### src/rtl/mips_pkg.sv
// Shared MIPS definitions: ALU op codes, opcode/funct constants and the
// combinational instruction decoder used by the ID/EX stage.
package mips_pkg;

  typedef logic [5:0] alu_op_t;

  localparam alu_op_t ALU_ADD = 6'd27;
  localparam alu_op_t ALU_SUB = 6'd28;
  localparam alu_op_t ALU_SRL = 6'd29;
  localparam alu_op_t ALU_SLL = 6'd30;
  localparam alu_op_t ALU_XOR = 6'd31;
  localparam alu_op_t ALU_AND = 6'd32;

  localparam logic [5:0] OPC_RTYPE = 6'h00;
  localparam logic [5:0] OPC_ADDI  = 6'h08;

  localparam logic [5:0] FN_ADD = 6'h20;
  localparam logic [5:0] FN_SUB = 6'h22;
  localparam logic [5:0] FN_SRL = 6'h02;
  localparam logic [5:0] FN_SLL = 6'h00;
  localparam logic [5:0] FN_XOR = 6'h26;
  localparam logic [5:0] FN_AND = 6'h24;

  // Where each ALU operand comes from; SRC_NONE yields a zero operand.
  typedef enum logic [1:0] {
    SRC_NONE,
    SRC_RS,
    SRC_RT,
    SRC_IMM
  } src_sel_t;

  typedef struct packed {
    alu_op_t    op;
    logic [4:0] shamt;
    logic [4:0] dest;
    src_sel_t   sel1;
    src_sel_t   sel2;
    logic       regwrite;
    logic       illegal;
  } dec_t;

  function automatic dec_t decode(input logic [31:0] instr);
    dec_t d;
    d.op       = ALU_ADD;
    d.shamt    = '0;
    d.dest     = '0;
    d.sel1     = SRC_NONE;
    d.sel2     = SRC_NONE;
    d.regwrite = 1'b0;
    d.illegal  = 1'b1;
    case (instr[31:26])
      OPC_RTYPE: begin
        d.dest    = instr[15:11];
        d.illegal = 1'b0;
        d.sel1    = SRC_RS;
        d.sel2    = SRC_RT;
        case (instr[5:0])
          FN_ADD: d.op = ALU_ADD;
          FN_SUB: d.op = ALU_SUB;
          FN_XOR: d.op = ALU_XOR;
          FN_AND: d.op = ALU_AND;
          FN_SRL, FN_SLL: begin
            // The ALU shifts Source1, so the shifted register rt goes there.
            d.op    = (instr[5:0] == FN_SRL) ? ALU_SRL : ALU_SLL;
            d.sel1  = SRC_RT;
            d.sel2  = SRC_NONE;
            d.shamt = instr[10:6];
          end
          default: begin
            d.illegal = 1'b1;
            d.dest    = '0;
            d.sel1    = SRC_NONE;
            d.sel2    = SRC_NONE;
          end
        endcase
      end
      OPC_ADDI: begin
        d.op      = ALU_ADD;
        d.dest    = instr[20:16];
        d.sel1    = SRC_RS;
        d.sel2    = SRC_IMM;
        d.illegal = 1'b0;
      end
      default: ;
    endcase
    d.regwrite = !d.illegal && (d.dest != 5'd0);
    return d;
  endfunction

endpackage

### src/rtl/fwd_mux.sv
// Operand forwarding select: EX/MEM beats MEM/WB, which beats the supplied
// value; register 0 is never forwarded.
module fwd_mux
  import mips_pkg::*;
#(
  parameter int DW = 32,
  parameter int RW = 5
) (
  input  logic [RW-1:0] idx,
  input  logic [DW-1:0] reg_data,
  input  logic          exm_we,
  input  logic [RW-1:0] exm_rd,
  input  logic [DW-1:0] exm_data,
  input  logic          wb_we,
  input  logic [RW-1:0] wb_rd,
  input  logic [DW-1:0] wb_data,
  output logic [DW-1:0] data
);

  always_comb begin
    data = reg_data;
    if (idx != '0 && exm_we && exm_rd == idx) begin
      data = exm_data;
    end else if (idx != '0 && wb_we && wb_rd == idx) begin
      data = wb_data;
    end
  end

endmodule

### src/rtl/id_ex_stage.sv
// ID/EX pipeline register: decodes the ID instruction, forwards operands and
// presents registered ALU inputs, with stall (hold + refresh) and flush.
module id_ex_stage
  import mips_pkg::*;
#(
  parameter int DW = 32,
  parameter int RW = 5
) (
  input  logic          clk,
  input  logic          rst_n,
  input  logic          id_valid,
  input  logic [31:0]   id_instr,
  input  logic [DW-1:0] id_rs_data,
  input  logic [DW-1:0] id_rt_data,
  input  logic          stall,
  input  logic          flush,
  input  logic          exm_we,
  input  logic [RW-1:0] exm_rd,
  input  logic [DW-1:0] exm_data,
  input  logic          wb_we,
  input  logic [RW-1:0] wb_rd,
  input  logic [DW-1:0] wb_data,
  output logic [DW-1:0] Source1,
  output logic [DW-1:0] Source2,
  output logic [5:0]    operation,
  output logic [4:0]    shamt,
  output logic          ex_valid,
  output logic [RW-1:0] ex_rd,
  output logic          ex_regwrite,
  output logic          ex_illegal
);

  dec_t          dec;
  logic [RW-1:0] rs_idx;
  logic [RW-1:0] rt_idx;
  logic [DW-1:0] rs_fwd;
  logic [DW-1:0] rt_fwd;
  logic [DW-1:0] imm_ext;
  logic [DW-1:0] cap_src1;
  logic [DW-1:0] cap_src2;
  logic [RW-1:0] cap_idx1;
  logic [RW-1:0] cap_idx2;
  logic [RW-1:0] src1_idx;
  logic [RW-1:0] src2_idx;
  logic [DW-1:0] ref_src1;
  logic [DW-1:0] ref_src2;
  logic          fresh;

  assign dec     = decode(id_instr);
  assign rs_idx  = RW'(id_instr[25:21]);
  assign rt_idx  = RW'(id_instr[20:16]);
  assign imm_ext = {{(DW-16){id_instr[15]}}, id_instr[15:0]};

  fwd_mux #(.DW(DW), .RW(RW)) u_fwd_rs (
    .idx(rs_idx), .reg_data(id_rs_data),
    .exm_we(exm_we), .exm_rd(exm_rd), .exm_data(exm_data),
    .wb_we(wb_we), .wb_rd(wb_rd), .wb_data(wb_data),
    .data(rs_fwd)
  );

  fwd_mux #(.DW(DW), .RW(RW)) u_fwd_rt (
    .idx(rt_idx), .reg_data(id_rt_data),
    .exm_we(exm_we), .exm_rd(exm_rd), .exm_data(exm_data),
    .wb_we(wb_we), .wb_rd(wb_rd), .wb_data(wb_data),
    .data(rt_fwd)
  );

  // Held operands re-run forwarding on their stored index while stalled.
  fwd_mux #(.DW(DW), .RW(RW)) u_ref_src1 (
    .idx(src1_idx), .reg_data(Source1),
    .exm_we(exm_we), .exm_rd(exm_rd), .exm_data(exm_data),
    .wb_we(wb_we), .wb_rd(wb_rd), .wb_data(wb_data),
    .data(ref_src1)
  );

  fwd_mux #(.DW(DW), .RW(RW)) u_ref_src2 (
    .idx(src2_idx), .reg_data(Source2),
    .exm_we(exm_we), .exm_rd(exm_rd), .exm_data(exm_data),
    .wb_we(wb_we), .wb_rd(wb_rd), .wb_data(wb_data),
    .data(ref_src2)
  );

  // Stored index 0 marks "not refreshable" (immediates, unused operands).
  always_comb begin
    cap_src1 = '0;
    cap_idx1 = '0;
    cap_src2 = '0;
    cap_idx2 = '0;
    case (dec.sel1)
      SRC_RS: begin
        cap_src1 = rs_fwd;
        cap_idx1 = rs_idx;
      end
      SRC_RT: begin
        cap_src1 = rt_fwd;
        cap_idx1 = rt_idx;
      end
      default: ;
    endcase
    case (dec.sel2)
      SRC_RT: begin
        cap_src2 = rt_fwd;
        cap_idx2 = rt_idx;
      end
      SRC_IMM: cap_src2 = imm_ext;
      default: ;
    endcase
  end

  // fresh forces the first edge after reset to load even if stall is high.
  always_ff @(posedge clk or negedge rst_n) begin
    if (!rst_n) begin
      Source1     <= '0;
      Source2     <= '0;
      operation   <= ALU_ADD;
      shamt       <= '0;
      ex_valid    <= 1'b0;
      ex_rd       <= '0;
      ex_regwrite <= 1'b0;
      ex_illegal  <= 1'b0;
      src1_idx    <= '0;
      src2_idx    <= '0;
      fresh       <= 1'b1;
    end else begin
      fresh <= 1'b0;
      if (flush) begin
        Source1     <= '0;
        Source2     <= '0;
        operation   <= ALU_ADD;
        shamt       <= '0;
        ex_valid    <= 1'b0;
        ex_rd       <= '0;
        ex_regwrite <= 1'b0;
        ex_illegal  <= 1'b0;
        src1_idx    <= '0;
        src2_idx    <= '0;
      end else if (stall && !fresh) begin
        Source1 <= ref_src1;
        Source2 <= ref_src2;
      end else begin
        Source1     <= cap_src1;
        Source2     <= cap_src2;
        operation   <= dec.op;
        shamt       <= dec.shamt;
        ex_valid    <= id_valid;
        ex_rd       <= RW'(dec.dest);
        ex_regwrite <= id_valid && dec.regwrite;
        ex_illegal  <= id_valid && dec.illegal;
        src1_idx    <= cap_idx1;
        src2_idx    <= cap_idx2;
      end
    end
  end

endmodule

### config.mk
export PLATFORM = ihp-sg13g2
export DESIGN_NAME = id_ex_stage
export DESIGN_NICKNAME = d
export VERILOG_FILES = /design/src/rtl/mips_pkg.sv /design/src/rtl/fwd_mux.sv /design/src/rtl/id_ex_stage.sv
export SDC_FILE = /design/constraint.sdc
export NUM_CORES = 1
export LEC_CHECK = 0
export ABC_AREA = 1
export BUFFER_PORTS_ARGS = -buffer_cell sg13g2_buf_2
export CAP_MARGIN = 20
export CORE_MARGIN = 22
export CORE_UTILIZATION = 45
export DETAILED_ROUTE_END_ITERATION = 12
export PLACE_DENSITY_LB_ADDON = 0.05
export SYNTH_ARGS = -nofsm -noshare
export SYNTH_HDL_FRONTEND = slang
export SYNTH_SLANG_ARGS = --single-unit
### constraint.sdc
create_clock -name clk -period 3.1 [get_ports clk]
set_clock_uncertainty 0.1 [all_clocks]
set_input_delay 0.465 -clock clk [delete_from_list [all_inputs] [get_ports clk]]
set_output_delay 0.465 -clock clk [all_outputs]
set_load 0.01 [all_outputs]
==> results.json, run 1 <==
{
  "drt-initial-drc-count": 654,
  "relSlewSlack_pct": 81.0,
  "yosysSeqAreaShare_pct": 29.7,
  "reg2reg_slack_ps": 850,
  "drive_gt1_share_pct": 18.8,
  "max_slew.worst_pin.slew_ps": 477,
  "synth_ff_type": "dfrbpq_1",
  "drtPass1Iterations": 5,
  "via_per_inst": 5.99,
  "maxSlewViolCount": 0,
  "ys_ff_latch": 93,
  "syn_avg_cell_area_um2": 11.0,
  "io_pins": 260,
  "path_class": "reg -> reg",
  "die-height_um": 229,
  "hold_class": "reg -> reg",
  "worst_ep_required_time_ps": 3180,
  "fin_area_um2": 18500,
  "drt_wl_total_um": 50100,
  "area_growth_pct": 20.4,
  "place_congestion": 0.573,
  "synth_fp_nets": 1570,
  "cts-resized-gates": 0,
  "setup-violations-final": 0,
  "core_um2": 33400,
  "holdWs_ps": 190,
  "holdBufCountCts": 0,
  "ant_nets": 0,
  "post_dp_cell_area_um2": 17700,
  "rsz0062_at_grt": "false",
  "power.leakage_nw": 1000,
  "diodes": 0,
  "rows": 48,
  "p_per_area_nw_per_um2": 181,
  "yosysTopAreaCell": "dfrbpq_1",
  "grt_max_degree": 17,
  "cts_tree": "built",
  "dpl.hpwl_um": 41400,
  "portBuffers": 259,
  "fin_nets": 1890,
  "antenna_found_initial": 0,
  "post-route-period-util_pct": 72.5,
  "max-cap-violations": 0,
  "fill_cells": 2113,
  "num_vias": 10265,
  "arrival_ps": 2330,
  "initial_utilization_pct": 45.9,
  "synth.distinct_cells": 25,
  "yosysMostFrequentCell": "nand2_1",
  "die_x_um": 229,
  "violations": "fanout limit",
  "wl_per_cell_um": 29.2,
  "htreeDepth": 4,
  "synth_top_area_share_pct": 29.7,
  "fmax_mhz": 445,
  "status": "complete, but fails checks",
  "endpoint_kind": "register",
  "netlist_top_cells_count": "nand2_1, nand3_1, a21oi_1, nor2_1, dfrbpq_1",
  "drc": 0,
  "synth.area.top_cells": "dfrbpq_1, nand2_1, nand3_1, a21oi_1, nor2_1",
  "clk_path_buf_depth": 2,
  "critPathLaunchType": "register",
  "grt_pass1_vias": 10302,
  "cts_sinks": 93,
  "cts-root-buf": "buf_8",
  "crit_fanout": 8,
  "synthCells": 1393,
  "numCtsBuffers": 17,
  "finalWorstPathRequiredPeriod_ps": 2250,
  "ir_drop_v": 0.0139,
  "grt-ovfl-total": 0,
  "hold_viol": 0,
  "clk_latency_ps": 300,
  "syn_area_um2": 15400,
  "drv_fanout": 1,
  "clkTransAtPathRegs_ps": 30,
  "grt_pass1_wl_um": 74300,
  "postCtsSetupRepairBufs": 0,
  "die-area_um2": 52300,
  "tns_ps": 0,
  "ys_warn_count": 1,
  "grt_use_total_pct": 12.6,
  "n_tap_cell": 0
}
-- stage by stage --
step | utilization [%] | power [mW] | cells | worst slack [ps]
3_5_place_dp | 53.0 | 2.17 | 1694 | 594
2_1_floorplan | - | 1.94 | 1393 | 1510
4_1_cts | 55.3 | 3.35 | 1714 | 919
5_1_grt | 55.3 | 3.44 | 1714 | 722
3_3_place_gp | 53.0 | 2.17 | 1694 | 662
6_report | 55.3 | 3.34 | 1714 | 853
-- cells in the final DEF (no fill, tap or decap), drive strengths merged, types with 6 or more instances in the layout --
cell type  instances
a21oi            123
nor2b             33
nand2b            36
nand2            497
buf              422
nand3            241
dfrbpq            93
nor2             144
o21ai             30
inv               60
xnor2             15
a22oi              6
nor3               6
-- cell families (layout without fill, tap and decap cells) --
kind of cell | Yosys count | after routing | synth area share, %
flip-flops | 93 | 93 | 29.7
buffers and inverters | 161 | 482 | 8.88
other | 1 | 1 | 0.0473
AND/OR/NAND/NOR | 960 | 960 | 50.1
XOR/XNOR | 19 | 19 | 1.80
AO/OA/AOI/OAI | 159 | 159 | 9.50
-- layer usage --
layer | part of all wire, % | routed length [um] | track usage, % | up-vias
Metal4 | 4.1 | 2060 | 0.263 | 4
Metal1 | - | - | - | 5186
Metal5 | 0.058 | 29 | 0 | -
Metal2 | 47 | 23700 | 29.2 | 4738
Metal3 | 48 | 24300 | 21.6 | 337
-- where the power goes --
part	switching, mW	total [mW]	internal (mW)
clock network	0.401	1.18	0.776
logic	0.288	0.473	0.184
registers	0.0158	1.69	1.67
-- area by class of cell --
| class | instances | area [um^2] | area share, % |
|---|---|---|---|
| Multi-Input combinational cell | 1138 | 9430 | 51.0 |
| Inverter | 57 | 325 | 1.76 |
| Clock inverter | 3 | 16.3 | 0.0883 |
| Timing Repair Buffer | 405 | 3410 | 18.4 |
| Tie cell | 1 | 7.26 | 0.0393 |
| Clock buffer | 17 | 749 | 4.05 |
| Sequential cell | 93 | 4560 | 24.6 |
-- flip-flops by register name (all words and copies together), names as in the netlist --
register	flops
Source1	32
ex_illegal	1
src2_idx	5
operation	5
shamt	5
ex_valid	1
fresh	1
ex_regwrite	1
ex_rd	5
Source2	32
src1_idx	5
-- final timing paths --
| check | startpoint | end | cells after the start |
|---|---|---|---|
| max in group asynchronous | rst_n | Source2[13] | 3 |
| worst max-delay path | src1_idx[0] | Source1[26] | 12 |
| worst max register to register | src1_idx[0] | Source1[26] | 12 |
| worst min register to register | Source1[1] | Source1[1] | 2 |
| worst min-delay path | Source1[1] | Source1[1] | 2 |
| min in group asynchronous | rst_n | Source2[21] | 1 |
-- worst max-delay path: stages (launching register included) --
cell and delay [ps]:
dfrbpq_1 250, inv_2 60, a22oi_1 80, o21ai_1 100, nor2_2 180, nand2_1 330
nand3_1 170, nand2_2 140, buf_1 220, buf_1 250, nor2_2 80, nand2_1 110
nand2_1 50
Note: power is estimated with default switching activity, not from simulation.
==> run 2, diff against run 1 <==
- clock period: 3.1 -> 2 ns (I/O delays scaled with it)
==> run 2 against run 1 <==
Compared with the run above: the run still ends with fanout limit unresolved; via count up 1.4%; largest power group unchanged; global-route usage up 0.26 points; cell count up 2.2%; hold slack worse by 100 ps; wire length up 2.2%; count of clock-buffer cells in the layout unchanged.
==> results.json, run 2 (synthesis results as in run 1) <==
{
  "drv_fanout": 1,
  "worst_ep_required_time_ps": 2090,
  "cts-root-buf": "buf_8",
  "portBuffers": 259,
  "timing.rr.start": "src2_idx[3]",
  "relSlewSlack_pct": 88.2,
  "numCtsBuffers": 17,
  "grt_pass1_vias": 10338,
  "holdWs_ps": 87.1,
  "endpoint_kind": "register",
  "tns_ps": 0,
  "place_worst_setup_slack_ps": 121,
  "initial_utilization_pct": 45.9,
  "reg2reg_depth": 12,
  "violations": "fanout limit",
  "holdBufCountCts": 0,
  "rsz0062_at_grt": "false",
  "fin_nets": 1928,
  "num_vias": 10404,
  "crit_start": "src2_idx[3]",
  "grt_pass1_wl_um": 75000,
  "max-cap-violations": 0,
  "grt-ovfl-total": 0,
  "path_class": "reg -> reg",
  "htreeDepth": 4,
  "grt_use_total_pct": 12.8,
  "postCtsSetupRepairBufs": 0,
  "clk_path_buf_depth": 2,
  "drc": 0,
  "post_dp_cell_area_um2": 18300,
  "core_um2": 33400,
  "cp_slowest_cell": "dfrbpq_1",
  "die-height_um": 229,
  "max_slew.worst_pin.slew_ps": 297,
  "drtPass1Iterations": 5,
  "finalWorstPathRequiredPeriod_ps": 1720,
  "clk_latency_ps": 310,
  "drt_wl_total_um": 51200,
  "final_common_cell": "nand2_1",
  "post-route-period-util_pct": 86.1,
  "antenna_found_initial": 0,
  "grt_max_degree": 17,
  "rows": 48,
  "fin_area_um2": 19100,
  "crit_buf_inv": 4,
  "cts_tree": "built",
  "drt-initial-drc-count": 617,
  "worst_r2r_endpoint": "Source2[11]",
  "ant_nets": 0,
  "fmax_mhz": 581,
  "status": "complete, but fails checks",
  "power.leakage_nw": 972,
  "clkTransAtPathRegs_ps": 30,
  "crit_top_cell": "nand2_1",
  "hold_depth": 3,
  "p_per_area_nw_per_um2": 273,
  "hold_viol": 0,
  "critPathLaunchType": "register",
  "reg2reg_slack_ps": 280,
  "crit_end": "Source2[11]",
  "layout_setup_ws_ps": 278,
  "cts_sinks": 93,
  "critical_path_depth": 12,
  "arrival_ps": 1810,
  "diodes": 0,
  "drive_gt1_share_pct": 21.9,
  "cp_cell_sequence": "inv_1 -> nand3_1 -> nor3_1 -> nor2_1 -> nand2_1 -> buf_2 -> buf_4 -> buf_1 -> a21oi_1 -> a21oi_1 -> nand2_1 -> nand2_1",
  "hold_class": "in -> reg",
  "place_congestion": 0.578,
  "reg_top3": "Source1 (32), Source2 (32)",
  "area_growth_pct": 24.4,
  "die_x_um": 229,
  "dpl.hpwl_um": 42100,
  "slowest_delay_ps": 210,
  "crit_fanout": 8,
  "mostFrequentLayoutCells": "nand2_1, buf_2, nand3_1",
  "maxSlewViolCount": 0,
  "setup-violations-final": 0,
  "cts-resized-gates": 0,
  "io_pins": 260,
  "via_per_inst": 5.94,
  "die-area_um2": 52300,
  "n_tap_cell": 0,
  "crit_family": "simple AND/OR/NAND/NOR gates",
  "ir_drop_v": 0.0152,
  "wl_per_cell_um": 29.2
}
==> run 2: changes by cell type in the layout (fill, tap and decap cells not counted), sizes merged <==
cell / before / now
buf: 422 / 460
==> run 2: stage by stage <==
stage | util, % | cells | total power, mW
2_1_floorplan | - | 1393 | 3.00
3_3_place_gp | 54.8 | 1732 | 3.40
3_5_place_dp | 54.8 | 1732 | 3.40
4_1_cts | 57.1 | 1752 | 5.23
5_1_grt | 57.1 | 1752 | 5.39
6_report | 57.1 | 1752 | 5.21
==> run 2: where the power goes <==
group	internal [mW]	total (mW)	switching, mW
clock network	1.20	1.82	0.619
registers	2.60	2.62	0.0235
logic	0.316	0.772	0.456
total	4.11	5.21	1.10
==> run 2: tightest hold or removal path, cell delays in order <==
cell and delay (ps):
buf_2 70, nand3_1 40, o21ai_1 40
==> run 2: area by class of cell <==
| cell class | instances | area, um^2 |
|---|---|---|
| flip-flops and latches | 93 | 4560 |
| fillers | 2091 | 14300 |
| clock inverters | 3 | 16.3 |
| tie cells | 1 | 7.26 |
| inverters | 57 | 325 |
| clock buffers | 17 | 749 |
| multi-input cells | 1138 | 9430 |
| repair buffers | 443 | 4020 |
==> run 2: how the worst min path moves through the flow <==
stage                              to  slack [ps]         from
final                        shamt[2]          90  id_instr[8]
after global routing         shamt[2]          70  id_instr[8]
after CTS                    shamt[2]          70  id_instr[8]
after detailed placement   Source2[5]         180   Source2[5]
after global placement    Source2[15]         180  Source2[15]
after floorplan           src2_idx[0]         190  src2_idx[0]
==> run 2: layer usage <==
metal   routed length (um)  up-vias  track usage, %  share of wire, %
Metal4                2160        8           0.178               4.2
Metal3               24400      358            21.8                48
Metal5                 101        -               0              0.20
Metal2               24600     4773            30.1                48
Metal1                   -     5265               -                 -
==> run 3, diff against run 2 <==
- ABC_AREA: 1 -> not set
- CORE_UTILIZATION: 45 -> 50
- PLACE_DENSITY: not set -> 0.8
- PLACE_DENSITY_LB_ADDON: 0.05 -> not set
==> run 3 against run 2 <==
Compared with the run above: the flow still finishes with violations (fanout limit); utilization rose by 3.3 points; synthesized area decreased by 4.5%; register-to-register slack got worse by 110 ps; critical endpoint is now Source1[5]; sequential cell count unchanged; global-route usage up 0.14 points.
==> results.json, run 3 <==
{
  "fill_cells": 1598,
  "portBuffers": 259,
  "htreeDepth": 4,
  "io_pins": 260,
  "final_common_cell": "buf_2",
  "n_tap_cell": 0,
  "reg2reg_depth": 8,
  "clk_latency_ps": 300,
  "endpoint_kind": "register",
  "drt_wl_total_um": 46100,
  "ant_nets": 0,
  "initial_utilization_pct": 50.4,
  "syn_avg_cell_area_um2": 14.5,
  "grt-ovfl-total": 0,
  "finalWorstPathRequiredPeriod_ps": 1830,
  "rows": 45,
  "clk_path_buf_depth": 2,
  "synth.distinct_cells": 40,
  "holdBufCountCts": 0,
  "worst_ep_required_time_ps": 2060,
  "multiInputGateArea_um2": 7950,
  "holdCritStartpoint": "id_instr[8]",
  "netlist_top_cells_count": "a21oi_1, o21ai_1, dfrbpq_1, inv_1, nand3_1",
  "via_per_inst": 6.88,
  "area_growth_pct": 19.8,
  "synth_top_area_share_pct": 31.1,
  "grt_use_total_pct": 13.0,
  "die_x_um": 215,
  "path_class": "reg -> reg",
  "syn_area_um2": 14700,
  "yosysMostFrequentCell": "a21oi_1",
  "status": "complete, but fails checks",
  "tns_ps": 0,
  "reg_top3": "Source1 (32), Source2 (32)",
  "hold_end": "shamt[2]",
  "p_per_area_nw_per_um2": 293,
  "wl_per_cell_um": 34.0,
  "yosysTopAreaCell": "dfrbpq_1",
  "critPathLaunchType": "register",
  "synthCells": 1014,
  "clkTransAtPathRegs_ps": 30,
  "grt_pass1_wl_um": 66800,
  "arrival_ps": 1890,
  "crit_buf_inv": 2,
  "worst_r2r_endpoint": "Source1[5]",
  "timing.rr.start": "src1_idx[3]",
  "place_congestion": 0.573,
  "post_dp_cell_area_um2": 16800,
  "grt_max_degree": 17,
  "crit_family": "simple AND/OR/NAND/NOR gates",
  "dpl.hpwl_um": 37800,
  "synth.area.top_cells": "dfrbpq_1, a21oi_1, mux2_1, a221oi_1, o21ai_1",
  "fmax_mhz": 545,
  "cp_cell_sequence": "nor4_1 -> nor2b_1 -> or4_1 -> nor2b_1 -> buf_1 -> buf_1 -> a22oi_1 -> a221oi_1",
  "layoutNonFillerInstCount": 1354,
  "fin_area_um2": 17600,
  "reg2reg_slack_ps": 170,
  "violations": "fanout limit",
  "numCtsBuffers": 17,
  "diodes": 0,
  "setup-violations-final": 0,
  "postCtsSetupRepairBufs": 0,
  "cts-resized-gates": 0,
  "drive_gt1_share_pct": 26.3,
  "drc": 0,
  "grt_pass1_vias": 9025,
  "maxSlewViolCount": 0,
  "hold_depth": 3,
  "power.leakage_nw": 827,
  "ys_ff_latch": 93,
  "synth_ff_type": "dfrbpq_1",
  "crit_fanout": 8,
  "max_slew.worst_pin.slew_ps": 363,
  "cts_sinks": 93,
  "num_vias": 9313,
  "antenna_found_initial": 0,
  "die-height_um": 215,
  "dpl.cell_count": 1334,
  "post-route-period-util_pct": 91.7,
  "core_um2": 29100,
  "rsz0062_at_grt": "false",
  "hold_class": "in -> reg",
  "seqCellArea_um2": 4560,
  "drv_fanout": 1,
  "yosysSeqAreaShare_pct": 31.1,
  "fin_nets": 1530,
  "relSlewSlack_pct": 85.5,
  "ys_warn_count": 1,
  "cts-root-buf": "buf_8",
  "hold_viol": 0,
  "slowest_delay_ps": 230,
  "synth_fp_nets": 1191,
  "ir_drop_v": 0.00452,
  "drtPass1Iterations": 5,
  "max-cap-violations": 0,
  "cts_tree": "built",
  "drt-initial-drc-count": 678,
  "die-area_um2": 46300,
  "mostFrequentLayoutCells": "buf_2, a21oi_1, buf_1",
  "cp_slowest_cell": "buf_1"
}
## run 3: cell types whose count changed in the layout (fill, tap and decap cells not counted), sizes merged, moves of 22 or more
cell    delta
mux2      +64
nor2b     -27
a21oi     +69
o21ai     +69
a221oi    +62
nor2     -123
nand2b    -30
nand2    -443
nand3    -167
a21o      +36
a22oi     +28
xor2      +22
## run 3: kinds of logic (layout without fill, tap and decap cells)
kind of cell | after synthesis | in the layout | synth area share [%]
AOI/OAI and AO/OA | 423 | 423 | 29.9
xor gates and xnor gates | 36 | 36 | 3.56
buffers and inverters | 193 | 533 | 14.6
DFF | 93 | 93 | 31.1
muxes | 64 | 64 | 8.08
other | 1 | 1 | 0.0495
and+or+nand+nor | 204 | 204 | 12.7
## run 3: worst max path at each step
| stage | depth (start not counted) | slack [ps] | startpoint | end |
|---|---|---|---|---|
| 2_1_floorplan | 9 | 470 | wb_rd[0] | Source1[10] |
| 3_3_place_gp | 9 | 80 | wb_rd[1] | Source1[28] |
| 3_5_place_dp | 9 | 80 | exm_rd[0] | Source1[12] |
| 4_1_cts | 8 | 220 | src1_idx[3] | Source1[5] |
| 5_1_grt | 8 | 90 | src1_idx[2] | Source1[12] |
| 6_report | 8 | 170 | src1_idx[3] | Source1[5] |
## run 3: area by class of cell
cell class	count	area share, %
clock buffers	17	4.27
clock inverters	3	0.0930
inverters	74	2.29
multi-input cells	727	45.3
flip-flops and latches	93	25.9
tie cells	1	0.0413
repair buffers	439	22.1
## run 3: power by group
part           internal, mW  switching (mW)
Sequential             2.60          0.0265
Combinational         0.303           0.419
Clock                  1.20           0.590
## run 3: through the flow
stage	util (%)	worst slack (ps)	hold WS, ps	power, mW
finish	60.4	165	97.4	5.14
global route	60.4	90.3	89.8	5.27
CTS	60.4	218	74.0	5.14
detailed placement	57.8	81.8	176	3.35
global placement	57.7	77.5	173	3.34
floorplan	-	473	163	3.04
## run 3: per-layer routing
metal   routed length [um]  vias up  share of wire [%]  GRT usage (%)
Metal3               21500      505                 47           21.3
Metal5                  25        -              0.054              0
Metal2               21500     4374                 47           31.1
Metal1                   -     4430                  -              -
Metal4                3000        4                6.5          0.536
## run 3: worst register-to-register path, stage delays in order (launching register included)
cell      delay [ps]
dfrbpq_1         220
nor4_1           170
nor2b_1          170
or4_1            150
nor2b_1          160
buf_1            200
buf_1            230
a22oi_1          120
a221oi_1         170
